**src/rtl/vga_timing.sv**
```systemverilog
`default_nettype none
// ============================================================================
// Module      : vga_timing
// Description : 640x480@60 Hz VGA timing generator for a 50 MHz system clock.
//               A toggling pixel enable divides CLOCK_50 into 25 MHz pixel
//               slots of two clocks each. The horizontal and vertical counters
//               are exported as col/row to a combinational pixel generator.
//               The colour it returns is registered together with blank and
//               syncs, so all DAC-side outputs are mutually aligned one pixel
//               slot after the matching col/row.
// Ports       : CLOCK_50      - 50 MHz system clock
//               reset_L       - asynchronous active-low reset
//               col, row      - current pixel counters (11 bits each)
//               red_in/green_in/blue_in - colour for the current col/row
//               VGA_R/G/B     - registered colour to the DAC (0 when blanked)
//               VGA_HS/VGA_VS - active-low syncs, registered
//               VGA_BLANK_N   - high for visible pixels, registered
//               VGA_SYNC_N    - tied low (sync-on-green unused)
//               VGA_CLK       - 25 MHz pixel clock (the pixel enable)
//               frame_end     - one-clock strobe at the last pixel of a frame
// Revision    : 1.0 - initial release
// ============================================================================
module vga_timing #(
    parameter int H_VISIBLE = 640,
    parameter int H_FRONT   = 16,
    parameter int H_SYNC    = 96,
    parameter int H_BACK    = 48,
    parameter int V_VISIBLE = 480,
    parameter int V_FRONT   = 10,
    parameter int V_SYNC    = 2,
    parameter int V_BACK    = 33
) (
    input  logic        CLOCK_50,
    input  logic        reset_L,
    output logic [10:0] col,
    output logic [10:0] row,
    input  logic [7:0]  red_in,
    input  logic [7:0]  green_in,
    input  logic [7:0]  blue_in,
    output logic [7:0]  VGA_R,
    output logic [7:0]  VGA_G,
    output logic [7:0]  VGA_B,
    output logic        VGA_HS,
    output logic        VGA_VS,
    output logic        VGA_BLANK_N,
    output logic        VGA_SYNC_N,
    output logic        VGA_CLK,
    output logic        frame_end
);

    localparam int c_H_TOTAL = H_VISIBLE + H_FRONT + H_SYNC + H_BACK;
    localparam int c_V_TOTAL = V_VISIBLE + V_FRONT + V_SYNC + V_BACK;

    localparam logic [10:0] c_H_LAST     = 11'(c_H_TOTAL - 1);
    localparam logic [10:0] c_V_LAST     = 11'(c_V_TOTAL - 1);
    localparam logic [10:0] c_H_VIS      = 11'(H_VISIBLE);
    localparam logic [10:0] c_V_VIS      = 11'(V_VISIBLE);
    localparam logic [10:0] c_HS_FIRST   = 11'(H_VISIBLE + H_FRONT);
    localparam logic [10:0] c_HS_LAST    = 11'(H_VISIBLE + H_FRONT + H_SYNC - 1);
    localparam logic [10:0] c_VS_FIRST   = 11'(V_VISIBLE + V_FRONT);
    localparam logic [10:0] c_VS_LAST    = 11'(V_VISIBLE + V_FRONT + V_SYNC - 1);

    logic        r_pix_en;
    logic [10:0] r_h_cnt;
    logic [10:0] r_v_cnt;
    logic [7:0]  r_red;
    logic [7:0]  r_green;
    logic [7:0]  r_blue;
    logic        r_hs;
    logic        r_vs;
    logic        r_blank_n;

    logic w_h_last;
    logic w_v_last;
    logic w_visible;
    logic w_hs_active;
    logic w_vs_active;

    assign w_h_last    = (r_h_cnt == c_H_LAST);
    assign w_v_last    = (r_v_cnt == c_V_LAST);
    assign w_visible   = (r_h_cnt < c_H_VIS) && (r_v_cnt < c_V_VIS);
    assign w_hs_active = (r_h_cnt >= c_HS_FIRST) && (r_h_cnt <= c_HS_LAST);
    assign w_vs_active = (r_v_cnt >= c_VS_FIRST) && (r_v_cnt <= c_VS_LAST);

    // Pixel enable and raster counters. The enable is low on the first edge
    // after reset release, so the first counter advance lands on edge two.
    always_ff @(posedge CLOCK_50 or negedge reset_L) begin
        if (!reset_L) begin
            r_pix_en <= 1'b0;
            r_h_cnt  <= 11'd0;
            r_v_cnt  <= 11'd0;
        end else begin
            r_pix_en <= ~r_pix_en;
            if (r_pix_en) begin
                if (w_h_last) begin
                    r_h_cnt <= 11'd0;
                    r_v_cnt <= w_v_last ? 11'd0 : r_v_cnt + 11'd1;
                end else begin
                    r_h_cnt <= r_h_cnt + 11'd1;
                end
            end
        end
    end

    // Output stage: colour, blank and syncs are all computed from the same
    // counter values and captured on the same edge, so they cannot skew.
    // The capture edge closes the slot in which the pixel generator settled.
    always_ff @(posedge CLOCK_50 or negedge reset_L) begin
        if (!reset_L) begin
            r_red     <= 8'd0;
            r_green   <= 8'd0;
            r_blue    <= 8'd0;
            r_hs      <= 1'b1;
            r_vs      <= 1'b1;
            r_blank_n <= 1'b0;
        end else if (r_pix_en) begin
            r_red     <= w_visible ? red_in   : 8'd0;
            r_green   <= w_visible ? green_in : 8'd0;
            r_blue    <= w_visible ? blue_in  : 8'd0;
            r_hs      <= ~w_hs_active;
            r_vs      <= ~w_vs_active;
            r_blank_n <= w_visible;
        end
    end

    assign col         = r_h_cnt;
    assign row         = r_v_cnt;
    assign VGA_R       = r_red;
    assign VGA_G       = r_green;
    assign VGA_B       = r_blue;
    assign VGA_HS      = r_hs;
    assign VGA_VS      = r_vs;
    assign VGA_BLANK_N = r_blank_n;
    assign VGA_SYNC_N  = 1'b0;
    // Low while new data is launched, rising mid-slot when the DAC samples.
    assign VGA_CLK     = r_pix_en;
    assign frame_end   = r_pix_en && w_h_last && w_v_last;

endmodule
`default_nettype wire

```
**config.mk**
```make
export PLATFORM = asap7
export DESIGN_NAME = vga_timing
export DESIGN_NICKNAME = d
export VERILOG_FILES = /design/src/rtl/vga_timing.sv
export SDC_FILE = /design/constraint.sdc
export NUM_CORES = 1
export LEC_CHECK = 0
export ABC_AREA = 1
export BUFFER_PORTS_ARGS = -buffer_cell BUFx4_ASAP7_75t_R
export CORE_MARGIN = 1
export CORE_UTILIZATION = 45
export CORNER = BC
export CTS_BUF_LIST = BUFx8_ASAP7_75t_R BUFx16f_ASAP7_75t_R
export CTS_CLUSTER_SIZE = 8
export DETAILED_ROUTE_END_ITERATION = 10
export PLACE_DENSITY = 0.7
export SYNTH_ARGS = -nofsm -noshare
export SYNTH_HDL_FRONTEND = slang
export SYNTH_SLANG_ARGS = --single-unit
```
**constraint.sdc**
```tcl
# times in ps, capacitances in fF
create_clock -name CLOCK_50 -period 290 [get_ports CLOCK_50]
set_input_delay 29 -clock CLOCK_50 [delete_from_list [all_inputs] [get_ports CLOCK_50]]
set_output_delay 29 -clock CLOCK_50 [all_outputs]
set_load 1 [all_outputs]
```
* Word-level counts from Yosys, hierarchy flattened *
Cells that the tools add are included.

operators by class
  add/sub/neg operators = 2
  order comparisons = 6
  equality and inequality tests = 2
  multiplexer cells = 5
  bitwise operators = 3
  reductions and logical operators = 6

operators with widths
  operator                                                                               count
  8-bit 2-to-1 mux                                                                       3
  11-bit by 1-bit adder with 11-bit output, second input constant                        2
  11-bit by 10-bit == test with 1-bit output, second input constant                      2
  11-bit 2-to-1 mux                                                                      2
  11-bit by 10-bit greater-or-equal comparator with 1-bit output, second input constant  1
  11-bit by 9-bit greater-or-equal comparator with 1-bit output, second input constant   1
  11-bit by 10-bit <= comparator with 1-bit output, second input constant                1
  11-bit by 9-bit <= comparator with 1-bit output, second input constant                 1
  11-bit by 10-bit less-than comparator with 1-bit output, second input constant         1
  11-bit by 9-bit less-than comparator with 1-bit output, second input constant          1
  1-bit logical AND                                                                      5
  1-bit inverter                                                                         3
  2-bit AND reduction                                                                    1

storage, ports and cells
  register bits = 50
  output and inout port bits = 52

* Depth between registers and ports, before layout *
Gate-level depths: netlist of run 1.

  word-level depth = 3
  depth in mapped cells = 8

* Least setup slack after synthesis of run 1 *
OpenSTA, ideal clock, no wires.

  path type = register -> register
  start = register r_v_cnt[7], in the netlist row[7]
  end = register r_green[5], in the netlist VGA_G[5]
  data arrival time = 165.2 ps
  required time = 275.0 ps
  slack = 109.8 ps
  cell stages (with the launch flop) = 9
  buffers on the path = 2
  clock period less this slack = 180.2 ps
  path through = DFFASRHQNx1 > NOR2x2 > AND2x2 > INVx1 > NAND2x1 > OR3x1 > BUFx6f > BUFx12f > OAI21x1

on the way
  cells in the longest elaborated chain, start to end = 3

RTL lines
  item                                                    line  source
  from (decl)                                             65    logic [10:0] r_v_cnt;
  from (signal assigned)                                  97    r_v_cnt <= w_v_last ? 11'd0 : r_v_cnt + 11'd1;
  11-bit by 9-bit less-than comparator with 1-bit output  81    assign w_visible = (r_h_cnt < c_H_VIS) && (r_v_cnt < c_V_VIS);
  1-bit logical AND                                       81
  8-bit 2-to-1 mux                                        118   r_green <= w_visible ? green_in : 8'd0;
  to (signal assigned)                                    118
  to (decl)                                               67    logic [7:0] r_green;

No other way between the ends.
A chain may end at the register's enable or synchronous reset.

* Final worst setup path of run 1 *
  start = register r_pix_en, in the netlist VGA_CLK
  end = output port frame_end

on the way
  cells in the longest elaborated chain, start to end = 2

RTL lines
  item                            line  source
  from (decl)                     63    logic r_pix_en;
  from (signal assigned)          93    r_pix_en <= ~r_pix_en;
  1-bit logical AND (2 in a row)  137   assign frame_end = r_pix_en && w_h_last && w_v_last;
  to (decl)                       48    output logic frame_end

No other way between the ends.

==> run summary, run 1 <==
Entering global routing, the biggest net connects 51 pins. The fraction of the yosys area taken by sequential cells came out at 45.4%. The count of hold buffers inserted by post-cts repair came out at 0. The via count of the first global-routing pass is 2759.

The arrival time at the worst endpoint came out at 226 ps. The floorplan has 35 rows. The flip-flop and latch area came out at 19.0 µm². The maximum vdd ir drop is 2700 µV. The static leakage came out at 28.8 nW. The depth of the most critical reg-to-reg path is 7. The count of nets left with antenna violations after detail routing is 0. After detailed routing, the number of vias per cell comes to 5.46.

The area fraction of the dominant cell type after synthesis came out at 45.4%. The checks that failed: hold timing. The die width came out at 11.6 µm. The maximum fanout count along the critical path came out at 10. The count of buffer and inverter cells on the critical path is 2.

The unique cell type count in the Yosys netlist is 30. The worst slew margin relative to its limit came out at 56.1%. Dividing the detail-routed wire length by the instance count gives 1.48 µm. The combined global-route utilization of all metal layers is 7.04%. The clock latency of the later-clocked register in the worst-skew pair came out at 38 ps. DFFASRHQNx1_ASAP7_75t_R takes more of the synthesized area than any other cell. The area of the core is 90.3 µm².

The aggregate global routing overflow came out at 0. The number of nets in the final layout came out at 458. The number of buffers on the longest clock path is 2. Port buffering added 76 buffers.

The synthesis-to-layout area growth came out at 28.9%. The final weighted congestion in routability-driven placement came out at 0.545. The critical path goes through NOR2x2, NAND2x2, NOR3x2, NAND2x1, INVx1, BUFx4. The share of layout cells above drive strength 1 is 26.9%.

The total length of routed wires is 742 µm. The detailed placer's ending HPWL is 587 µm. After the first detailed-routing iteration, the DRC count stood at 24.

Tracing the worst setup path back leads to its startpoint at VGA_CLK. The clock sink total is 50. STA classifies the critical path endpoint as an output pin. The worst hold slack after final layout came out at -2.50 ps. The max-slew violation count came out at 0. The count of final hold-check violations came out at 1. The filler cell count came out at 523.

The final design utilization came out at 59.6%. The dominant register cell in the synthesized netlist is DFFASRHQNx1_ASAP7_75t_R. The final worst clock skew came out at 2.34 ps. The number of endpoints failing setup at the final stage came out at 0. In the layout the commonest cells are INVx1_ASAP7_75t_R (79), BUFx4_ASAP7_75t_R (76), DFFASRHQNx1_ASAP7_75t_R (50), TIEHIx1_ASAP7_75t_R (50), NAND2x1_ASAP7_75t_R (48).

The min-delay analysis places its worst path in the category in2async. The measured slew at the worst slew-check pin came out at 140 ps. The worst-case register-to-register setup slack came out at 88 ps. The maximum clock frequency came out at 3930 MHz. For this run, design rule violations remaining after detail routing come to 0. The final critical path takes up 87.8% of the cycle. The number of instances resized during post-cts repair is 0. TritonCTS built the clock tree. In the detailed route, the total length drawn on M3 is 338 µm. The gate count after technology mapping is 306. The endpoint identified for the worst register-to-register timing path is VGA_B[6]. The worst register-to-register path begins at row[7]. The count of buffers added by post-CTS timing repair for setup came out at 0. The first global-routing pass estimated 1270 µm of wire. In the final routing, the length of wire on M2 measures 307 µm. In the synthesized netlist the async set-or-reset flop fraction comes to 100%. The number of buffers created by CTS is 5. Setup repair after global routing left no endpoint under its margin. The starting density of the core came out at 46.2%.

The multi-input combinational cells in the finished layout cover a total of 17.9 µm². The routed layout has 2739 vias. The die is 11.6 µm tall. The critical path is of the reg2out type. Adding up every negative setup slack in the final design gives 0 ps.

The clock input transition at the sequential cells of the worst setup and hold paths is 14 ps. The cell sitting at the root of the clock tree is a BUFx8_ASAP7_75t_R. The required arrival time at the worst endpoint came out at 261 ps. The post-synthesis register bit count came out at 50.

The number of antenna diodes in the final layout is 0. For this run, the number of Yosys warnings is 1. By area the synthesized netlist is led by DFFASRHQNx1_ASAP7_75t_R (45%), OAI21x1_ASAP7_75t_R (10%), NAND2x1_ASAP7_75t_R (10%). The mapped netlist covers 41.8 µm². In this run the count of I/O pins placed on the die edge is 78. The length of the first detailed-routing pass in iterations came out at 3.

The power per standard cell area came out at 7630 nW/µm². The floorplan die area came out at 135 µm². The most frequent standard cell in the layout excluding fill and tap cells is INVx1_ASAP7_75t_R. The worst stage delay on the critical path is 67 ps. STA classifies the critical path startpoint as a register. The largest individual stage delay along the critical path comes from the cell DFFASRHQNx1_ASAP7_75t_R. The final critical path time including I/O delays and setup is 255 ps.

The category of cells accounting for the largest share of critical-path delay is simple AND/OR/NAND/NOR gates. After synthesis, the mean cell area works out to 0.136 µm². The routed design uses 65 µm of M4 wire. The flow ran to the end, but the final reports show violations. The maximum level of the CTS H-tree is 2. The total of max-cap violations is 0.
[Yosys cell counts, types with 2 or more instances]
cell type and number:
XOR2x2_ASAP7_75t_R 14, NAND2x1_ASAP7_75t_R 48, BUFx12f_ASAP7_75t_R 2, NOR2x1_ASAP7_75t_R 20, OR3x1_ASAP7_75t_R 2, BUFx6f_ASAP7_75t_R 2, AND2x2_ASAP7_75t_R 5, NAND3x1_ASAP7_75t_R 4
OAI21x1_ASAP7_75t_R 37, NAND2x2_ASAP7_75t_R 3, BUFx2_ASAP7_75t_R 4, AND3x1_ASAP7_75t_R 7, AOI21x1_ASAP7_75t_R 4, AO21x1_ASAP7_75t_R 6, DFFASRHQNx1_ASAP7_75t_R 50, NOR2x2_ASAP7_75t_R 2
INVx1_ASAP7_75t_R 79, AOI22x1_ASAP7_75t_R 2, AND4x1_ASAP7_75t_R 2, NOR3x1_ASAP7_75t_R 3
[power breakdown]
group / total [W] / switching [W] / internal, W
registers: 0.000189 / 0.00000180 / 0.000188
clock network: 0.000170 / 0.0000876 / 0.0000828
logic: 0.0000507 / 0.0000257 / 0.0000250
[worst max-delay path by stage]
stage / end / slack (ps) / cells after the start
4_1_cts: frame_end / 35 / 6
5_1_grt: frame_end / 29 / 6
2_1_floorplan: VGA_G[5] / 110 / 8
6_report: frame_end / 35 / 6
3_3_place_gp: frame_end / 78 / 6
3_5_place_dp: frame_end / 77 / 6
[flip-flops by register name, summed over array words and instances, names as in the netlist]
register,cells
VGA_R,8
VGA_G,8
row,11
VGA_CLK,1
VGA_B,8
VGA_HS,1
VGA_BLANK_N,1
VGA_VS,1
col,11
[area by class of cell]
type                            instances  share of cell area (%)
Clock buffer                            5                    1.63
Clock inverter                          2                   0.325
Inverter                               81                    6.80
Multi-Input combinational cell        164                    33.2
Sequential cell                        50                    35.2
Tap cell                               70                    3.79
Tie cell                               51                    4.15
Timing Repair Buffer                   79                    14.9
[stage by stage]
stage | setup WS, ps | power [W] | cells | cell area (µm²)
after floorplan | 110 | 0.000215 | 355 | 43.9
after global placement | 77.7 | 0.000245 | 495 | 52.8
after detailed placement | 76.6 | 0.000245 | 495 | 52.8
after CTS | 34.8 | 0.000416 | 502 | 53.8
after global routing | 29.2 | 0.000424 | 502 | 53.8
final | 35.2 | 0.000411 | 502 | 53.8
[layer usage]
layer	global-route usage, %	up-vias	share of wire, %
M1	-	1100	-
M2	16.6	1480	41
M3	13.4	124	46
M4	2.54	35	8.8
M5	2.11	0	4.0
M6	0	0	0
M7	0	-	0
[cell families (layout without fill, tap and decap cells)]
logic type                after synthesis  count (layout)  synth area share [%]
and+or+nand+nor                       100             100                  23.7
buffers and inverters                  90             167                  11.6
AOI/OAI and AO/OA                      50              50                  13.7
DFF                                    50              50                  45.4
xor gates and xnor gates               14              14                  5.38
other                                   2              51                 0.209
(Power assumes the default switching activity.)
==> run 2: changes to the inputs <==
- CORE_UTILIZATION: 45 -> 49
- PLACE_DENSITY: 0.7 -> 0.78
- clock period: 290 -> 222 ps (I/O delays scaled with it)
==> run summary, run 2 (synthesized netlist as in run 1, its figures left out) <==
The maximum vdd ir drop is 4680 µV (was 2700 µV). The wire length on M3 came out at 358 µm (was 338 µm). The worst stage delay on the critical path was 59 ps (was 67 ps). The pin count of the biggest net entering global routing came to 51 (unchanged). The static leakage was 30.5 nW (was 28.8 nW). The setup TNS came out at 0 ps (unchanged).

The total inserted antenna cells came out at 0 (unchanged). The aggregate global routing overflow was 0 (unchanged). The power per standard cell area was 9850 nW/µm² (was 7630 nW/µm²).

The count of boundary I/O pins is 78 (unchanged). The final critical path time including I/O delays and setup is 215 ps. The wire length on M4 is 82 µm (was 65 µm). The worst flop-to-flop path startpoint is VGA_CLK (was row[7]).

The maximum level of the CTS H-tree came out at 2 (unchanged). The worst slew margin relative to its limit came out at 70.4% (was 56.1%). The count of buffer and inverter cells on the critical path is 2 (unchanged). The count of cell instances traversed by the critical path is 6 (unchanged). The cell at the root of the clock tree was BUFx8_ASAP7_75t_R (unchanged). The slowest cell on the critical path is DFFASRHQNx1_ASAP7_75t_R (unchanged). The global-route wire length before repair is 1280 µm (was 1270 µm). The average wire per standard cell came out at 1.49 µm (was 1.48 µm). The clock sink total was 50 (unchanged). The clock input transition at the sequential cells of the worst setup and hold paths came out at 15 ps (was 14 ps).

The count of final hold-check violations is 0 (was 1). The combined global-route utilization of all metal layers is 7.78% (was 7.04%). The total of max-cap violations is 0 (unchanged). The area of the core came out at 81.8 µm² (was 90.3 µm²). The filler cell count was 455 (was 523).

The vias after detailed routing is 2869 (was 2739). The maximum clock frequency came out at 4660 MHz. The layer with the highest usage after global routing is M2 (unchanged). The TritonCTS clock tree was done (unchanged). The count of standard-cell rows is 33 (was 35). The measured slew at the worst slew-check pin is 94.7 ps (was 140 ps). The capture point of the worst path is frame_end (unchanged). The height of the die came out at 11.2 µm (was 11.6 µm). The share of layout cells above drive strength 1 is 28.9% (was 26.9%).

The required arrival time at the worst endpoint was 200 ps (was 261 ps). The starting density of the core came out at 51.1% (was 46.2%). The arrival time at the worst endpoint is 192 ps (was 226 ps). The number of buffers on the longest clock path is 2 (unchanged). Critical Path, Cell by Cell: NAND2x1, OR2x2, NOR3x1, NAND2x1, INVx1, BUFx4 (was NOR2x2, NAND2x2, NOR3x2, NAND2x1, INVx1, BUFx4). The final weighted congestion in routability-driven placement is 0.518 (was 0.545). The endpoint of the lowest-slack register-to-register path is VGA_R[4] (was VGA_B[6]). Run status: complete, no violations (was finished, violations left). Most frequent cells in the layout: INVx1_ASAP7_75t_R (80), BUFx4_ASAP7_75t_R (76), DFFASRHQNx1_ASAP7_75t_R (50), TIEHIx1_ASAP7_75t_R (50), NAND2x1_ASAP7_75t_R (48) (was INVx1_ASAP7_75t_R (79), BUFx4_ASAP7_75t_R (76), DFFASRHQNx1_ASAP7_75t_R (50), TIEHIx1_ASAP7_75t_R (50), NAND2x1_ASAP7_75t_R (48)). The DRC violation count after routing is 0 (unchanged). The category of cells accounting for the largest share of critical-path delay was simple AND/OR/NAND/NOR gates (unchanged). The startpoint type of the worst setup path is a register (unchanged). The kind of end point of the critical path was an output pin (unchanged).

The die width came out at 11.2 µm (was 11.6 µm). The M2 track utilization from global routing was 18.7% (was 16.6%). The number of buffers created by CTS is 5 (unchanged). Setup repair after global routing missed its margin: no (unchanged). The floorplan die area came to 126 µm² (was 135 µm²). The total length of routed wires came to 765 µm (was 742 µm). The launch point of the worst path was row[4] (was VGA_CLK).

The via count of the first global-routing pass is 2749 (was 2759). The number of endpoints failing setup at the final stage came out at 0 (unchanged). The final worst clock skew came out at 2.83 ps (was 2.34 ps). The kind of critical path is reg2out (unchanged). The number of port buffers came out at 76 (unchanged). The detailed placer's ending HPWL came out at 595 µm (was 587 µm). Of the available clock period, the critical path in the final layout requires 96.7%.

The count of nets left with antenna violations after detail routing came out at 0 (unchanged). The worst-case register-to-register setup slack is 23 ps (was 88 ps). The sum of routed wire segments on M2 is 298 µm (was 307 µm). The most frequent cell on the critical path is NAND2x1_ASAP7_75t_R. The most frequent standard cell in the layout excluding fill and tap cells is INVx1_ASAP7_75t_R (unchanged).

The global routing usage on M3 came to 14.4% (was 13.4%). The synthesis-to-layout area growth came out at 31.6% (was 28.9%). The maximum fanout count along the critical path is 5 (was 10). The number of nets in the final layout is 471 (was 458). The worst min-delay path category is in2reg (was in2async). The detail-routed via count per cell came to 5.60 (was 5.46). The length of the first detailed-routing pass in iterations came out at 2 (was 3). The power consumption is 0.000541 W (was 0.000411 W). The number of instances resized during post-cts repair is 0 (unchanged).

The clock latency of the later-clocked register in the worst-skew pair came to 38 ps (about the same). The max-slew violation count came out at 0 (unchanged). The depth of the most critical reg-to-reg path is 7 (unchanged). The M4 routing resource usage after global routing came to 2.97% (was 2.54%).

The DRC violation total after the first TritonRoute iteration is 73 (was 24).
-- run 2: what timing repair did --
item | in CTS | in global routing
cloned | 0 | 0
hold buffers | 0 | 3
pin swaps | 1 | 1
hold endpoints to repair | 0 | 3
endpoints found under the setup margin | 1 | 1
setup buffers | 4 | 2
-- run 2: layout make-up --
cell class                 instances  area, µm²  area share (%)
clock buffer                       5      0.875            1.59
clock inverter                     3      0.204           0.372
inverter                          81       3.66            6.66
multi-input combinational        164       17.9            32.5
sequential                        50       19.0            34.5
tap                               66       1.92            3.50
tie                               51       2.23            4.06
timing repair buffer              92       9.23            16.8
-- run 2: per-stage QoR --
step / hold WS [ps] / area, µm² / utilization, % / cells / setup WS (ps)
2_1_floorplan: -3.59 / 43.9 / - / 355 / 41.8
3_3_place_gp: 38.9 / 53.1 / 64.9 / 495 / 29.3
3_5_place_dp: 38.5 / 53.1 / 64.9 / 495 / 26.3
4_1_cts: 0.410 / 54.5 / 66.7 / 507 / 0.874
5_1_grt: 0.189 / 54.9 / 67.2 / 512 / 0.405
6_report: 0.268 / 54.9 / 67.2 / 512 / 7.35
-- run 2: worst min-delay path by stage --
| stage | start | end | slack (ps) | cells past startpoint |
|---|---|---|---|---|
| after floorplan | reset_L | VGA_HS | -4 | 0 |
| after global placement | VGA_VS | VGA_VS | 39 | 1 |
| after detailed placement | VGA_VS | VGA_VS | 38 | 1 |
| after CTS | green_in[6] | VGA_G[6] | 0.4 | 3 |
| after global routing | blue_in[3] | VGA_B[3] | 0.2 | 3 |
| final | green_in[2] | VGA_G[2] | 0.3 | 3 |
-- run 2: worst register-to-register path: stages, from the launching register on --
cell	delay, ps
DFFASRHQNx1_ASAP7_75t_R	54
BUFx6f_ASAP7_75t_R	28
INVx8_ASAP7_75t_R	12
AND3x4_ASAP7_75t_R	20
NAND2x1_ASAP7_75t_R	7
OR3x1_ASAP7_75t_R	21
BUFx6f_ASAP7_75t_R	22
OAI21x1_ASAP7_75t_R	24
-- run 2: report_power, final --
part	internal (W)	switching (W)	total, W
logic	0.0000336	0.0000343	0.0000679
clock network	0.000109	0.000117	0.000226
registers	0.000245	0.00000241	0.000247
total	0.000387	0.000154	0.000541
-- run 2: per-layer routing --
metal  part of all wire (%)  up-vias
M6                        0        0
M4                       11       36
M1                        -     1127
M5                      3.3        0
M2                       39     1549
M7                        0        -
M3                       47      157
==> run 3: changes to the inputs <==
- REMOVE_ABC_BUFFERS: unset -> 1
==> run summary, run 3 (synthesized netlist as in run 1, its figures left out) <==
Run status: finished, violations left (was complete, no violations). The checks that failed: hold timing. The number of endpoints failing setup at the final stage was 0 (unchanged). The floorplan die area is 126 µm² (unchanged). The number of port buffers was 76 (unchanged).

The TritonCTS clock tree is done (unchanged). The worst hold path startpoint is green_in[2] (unchanged). The final design utilization is 69.7% (was 67.2%). The max-slew violation count came to 0 (unchanged). The static leakage came out at 32.7 nW (was 30.5 nW). The detail-routed via count per cell came out at 5.47 (was 5.60). The final cell count without fillers came out at 537 (was 512). The kind of end point of the critical path was an output pin (unchanged). The most frequent standard cell in the layout excluding fill and tap cells was INVx1_ASAP7_75t_R (unchanged).

The die width came out at 11.2 µm (unchanged). The count of standard-cell rows came out at 33 (unchanged). The total of max-cap violations is 0 (unchanged).

The arrival time at the worst endpoint came out at 191 ps (was 192 ps). The maximum level of the CTS H-tree was 2 (unchanged). The vias after detailed routing came to 2940 (was 2869). The final weighted congestion in routability-driven placement came to 0.491 (was 0.518). The cell area after placement was 53.0 µm² (was 53.1 µm²). The count of final hold-check violations is 1 (was 0). Setup repair after global routing missed its margin: no (unchanged). The DRC violation total after the first TritonRoute iteration is 46 (was 73). The final period utilization is 96.0% (was 96.7%). The aggregate global routing overflow came out at 0 (unchanged). The worst flop-to-flop path startpoint was row[0] (was VGA_CLK).

The sum of routed wire segments on M2 came to 289 µm (was 298 µm). The height of the die is 11.2 µm (unchanged). The total inserted antenna cells came out at 0 (unchanged). The final critical path time including I/O delays and setup is 213 ps (was 215 ps). The synthesis-to-layout area growth was 36.5% (was 31.6%). The maximum vdd ir drop came out at 4210 µV (was 4680 µV). The total length of routed wires is 788 µm (was 765 µm). The worst hold slack after final layout is -0.179 ps (was 0.268 ps). The share of layout cells above drive strength 1 is 32.9% (was 28.9%).

The wire length on M4 is 80 µm (was 82 µm). The worst slew margin relative to its limit is 68.5% (was 70.4%). The average wire per standard cell is 1.47 µm (was 1.49 µm). The cell total after placement was 494 (was 495). The post-layout instance area is 57.0 µm² (was 54.9 µm²). The startpoint type of the worst setup path was a register (unchanged). The global-route wire length before repair is 1250 µm (was 1280 µm). The count of nets left with antenna violations after detail routing is 0 (unchanged). The clock sink total came out at 50 (unchanged).

The kind of critical path is reg2out (unchanged). The length of the first detailed-routing pass in iterations is 2 (unchanged). The launch point of the worst path is row[2] (was row[4]). The pin count of the biggest net entering global routing came out at 51 (unchanged). The via count of the first global-routing pass is 2820 (was 2749). The maximum fanout count along the critical path came out at 4 (was 5). The maximum clock frequency is 4690 MHz (was 4660 MHz).

The area of the core came out at 81.8 µm² (unchanged). The worst slack after detailed placement was 24.5 ps (was 26.3 ps). The detailed placer's ending HPWL came out at 594 µm (was 595 µm). The worst min-delay path category is in2reg (unchanged). The DRC violation count after routing came to 0 (unchanged). The power per standard cell area came out at 9520 nW/µm² (was 9850 nW/µm²). The filler cell count is 450 (was 455). The cell at the root of the clock tree is BUFx8_ASAP7_75t_R (unchanged). The wire length on M3 came out at 385 µm (was 358 µm). The required arrival time at the worst endpoint came to 200 ps (about the same). The count of boundary I/O pins is 78 (unchanged). The number of buffers on the longest clock path came to 2 (unchanged). The number of nets in the final layout came to 496 (was 471). The number of buffers created by CTS is 5 (unchanged). The final worst clock skew came out at 2.84 ps (was 2.83 ps).

The combined global-route utilization of all metal layers was 7.61% (was 7.78%). Most frequent cells in the layout: INVx1_ASAP7_75t_R (80), BUFx4_ASAP7_75t_R (76), DFFASRHQNx1_ASAP7_75t_R (50), TIEHIx1_ASAP7_75t_R (50), NAND2x1_ASAP7_75t_R (48) (unchanged). The clock latency of the later-clocked register in the worst-skew pair is 38 ps (about the same). The measured slew at the worst slew-check pin is 101 ps (was 94.7 ps).

The starting density of the core came out at 51.1% (unchanged). The worst setup margin came out at 8.80 ps (was 7.35 ps). The clock input transition at the sequential cells of the worst setup and hold paths came out at 15 ps (about the same).
## run 3: changes by cell type in the layout (fill, tap and decap cells not counted), sizes merged
cell / before / now
BUF: 97 / 122
## run 3: stage by stage
step | hold slack (ps) | setup TNS [ps] | total power, W
after CTS | 0.0566 | 0 | 0.000542
after detailed placement | 39.1 | 0 | 0.000320
after global routing | 0.171 | 0 | 0.000559
final | -0.179 | 0 | 0.000542
after global placement | 38.6 | 0 | 0.000319
after floorplan | -3.59 | -3509 | 0.000280
## run 3: critical path, stage by stage, from the launching register on
cell and delay [ps]:
DFFASRHQNx1_ASAP7_75t_R 51, NOR2x1_ASAP7_75t_R 20, NAND2x1_ASAP7_75t_R 20, NOR3x1_ASAP7_75t_R 19, NAND2x1_ASAP7_75t_R 16, INVx1_ASAP7_75t_R 8
BUFx4_ASAP7_75t_R 19
## run 3: power breakdown
part	total, W	switching [W]	internal, W
clock	0.000224	0.000115	0.000109
sequential	0.000247	0.00000238	0.000245
combinational	0.0000714	0.0000349	0.0000365
total	0.000542	0.000152	0.000390
## run 3: cell type report
cell class                 count  area [µm²]  area share (%)
inverter                      81        3.66            6.42
multi-input combinational    164        17.9            31.4
clock buffer                   5       0.875            1.54
clock inverter                 3       0.204           0.358
tie                           51        2.23            3.92
tap                           66        1.92            3.38
sequential                    50        19.0            33.3
timing repair buffer         117        11.2            19.7
## run 3: repair_timing
action | 4_1_cts | 5_1_grt
hold buffers | 0 | 13
setup buffers | 4 | 18
pin swaps | 0 | 3
endpoints found under the setup margin | 1 | 1
gates cloned | 0 | 0
resized for setup | 1 | 0
endpoints found under the hold margin | 0 | 14
## run 3: final timing paths
path	depth (start not counted)	slack, ps	end
worst max-delay path	6	9	frame_end
worst min-delay path	3	-0.2	VGA_G[2]
worst max register to register	7	29	row[8]
worst min register to register	1	39	VGA_VS
max in group asynchronous	2	162	VGA_HS
min in group asynchronous	2	9	row[2]
## run 3: metal layers
layer	global-route usage, %	part of all wire [%]	vias to the layer above
M1	-	-	1177
M2	17.0	37	1563
M3	15.1	49	159
M4	2.61	10	41
M5	2.58	4.1	0
M6	0	0	0
M7	0	0	-
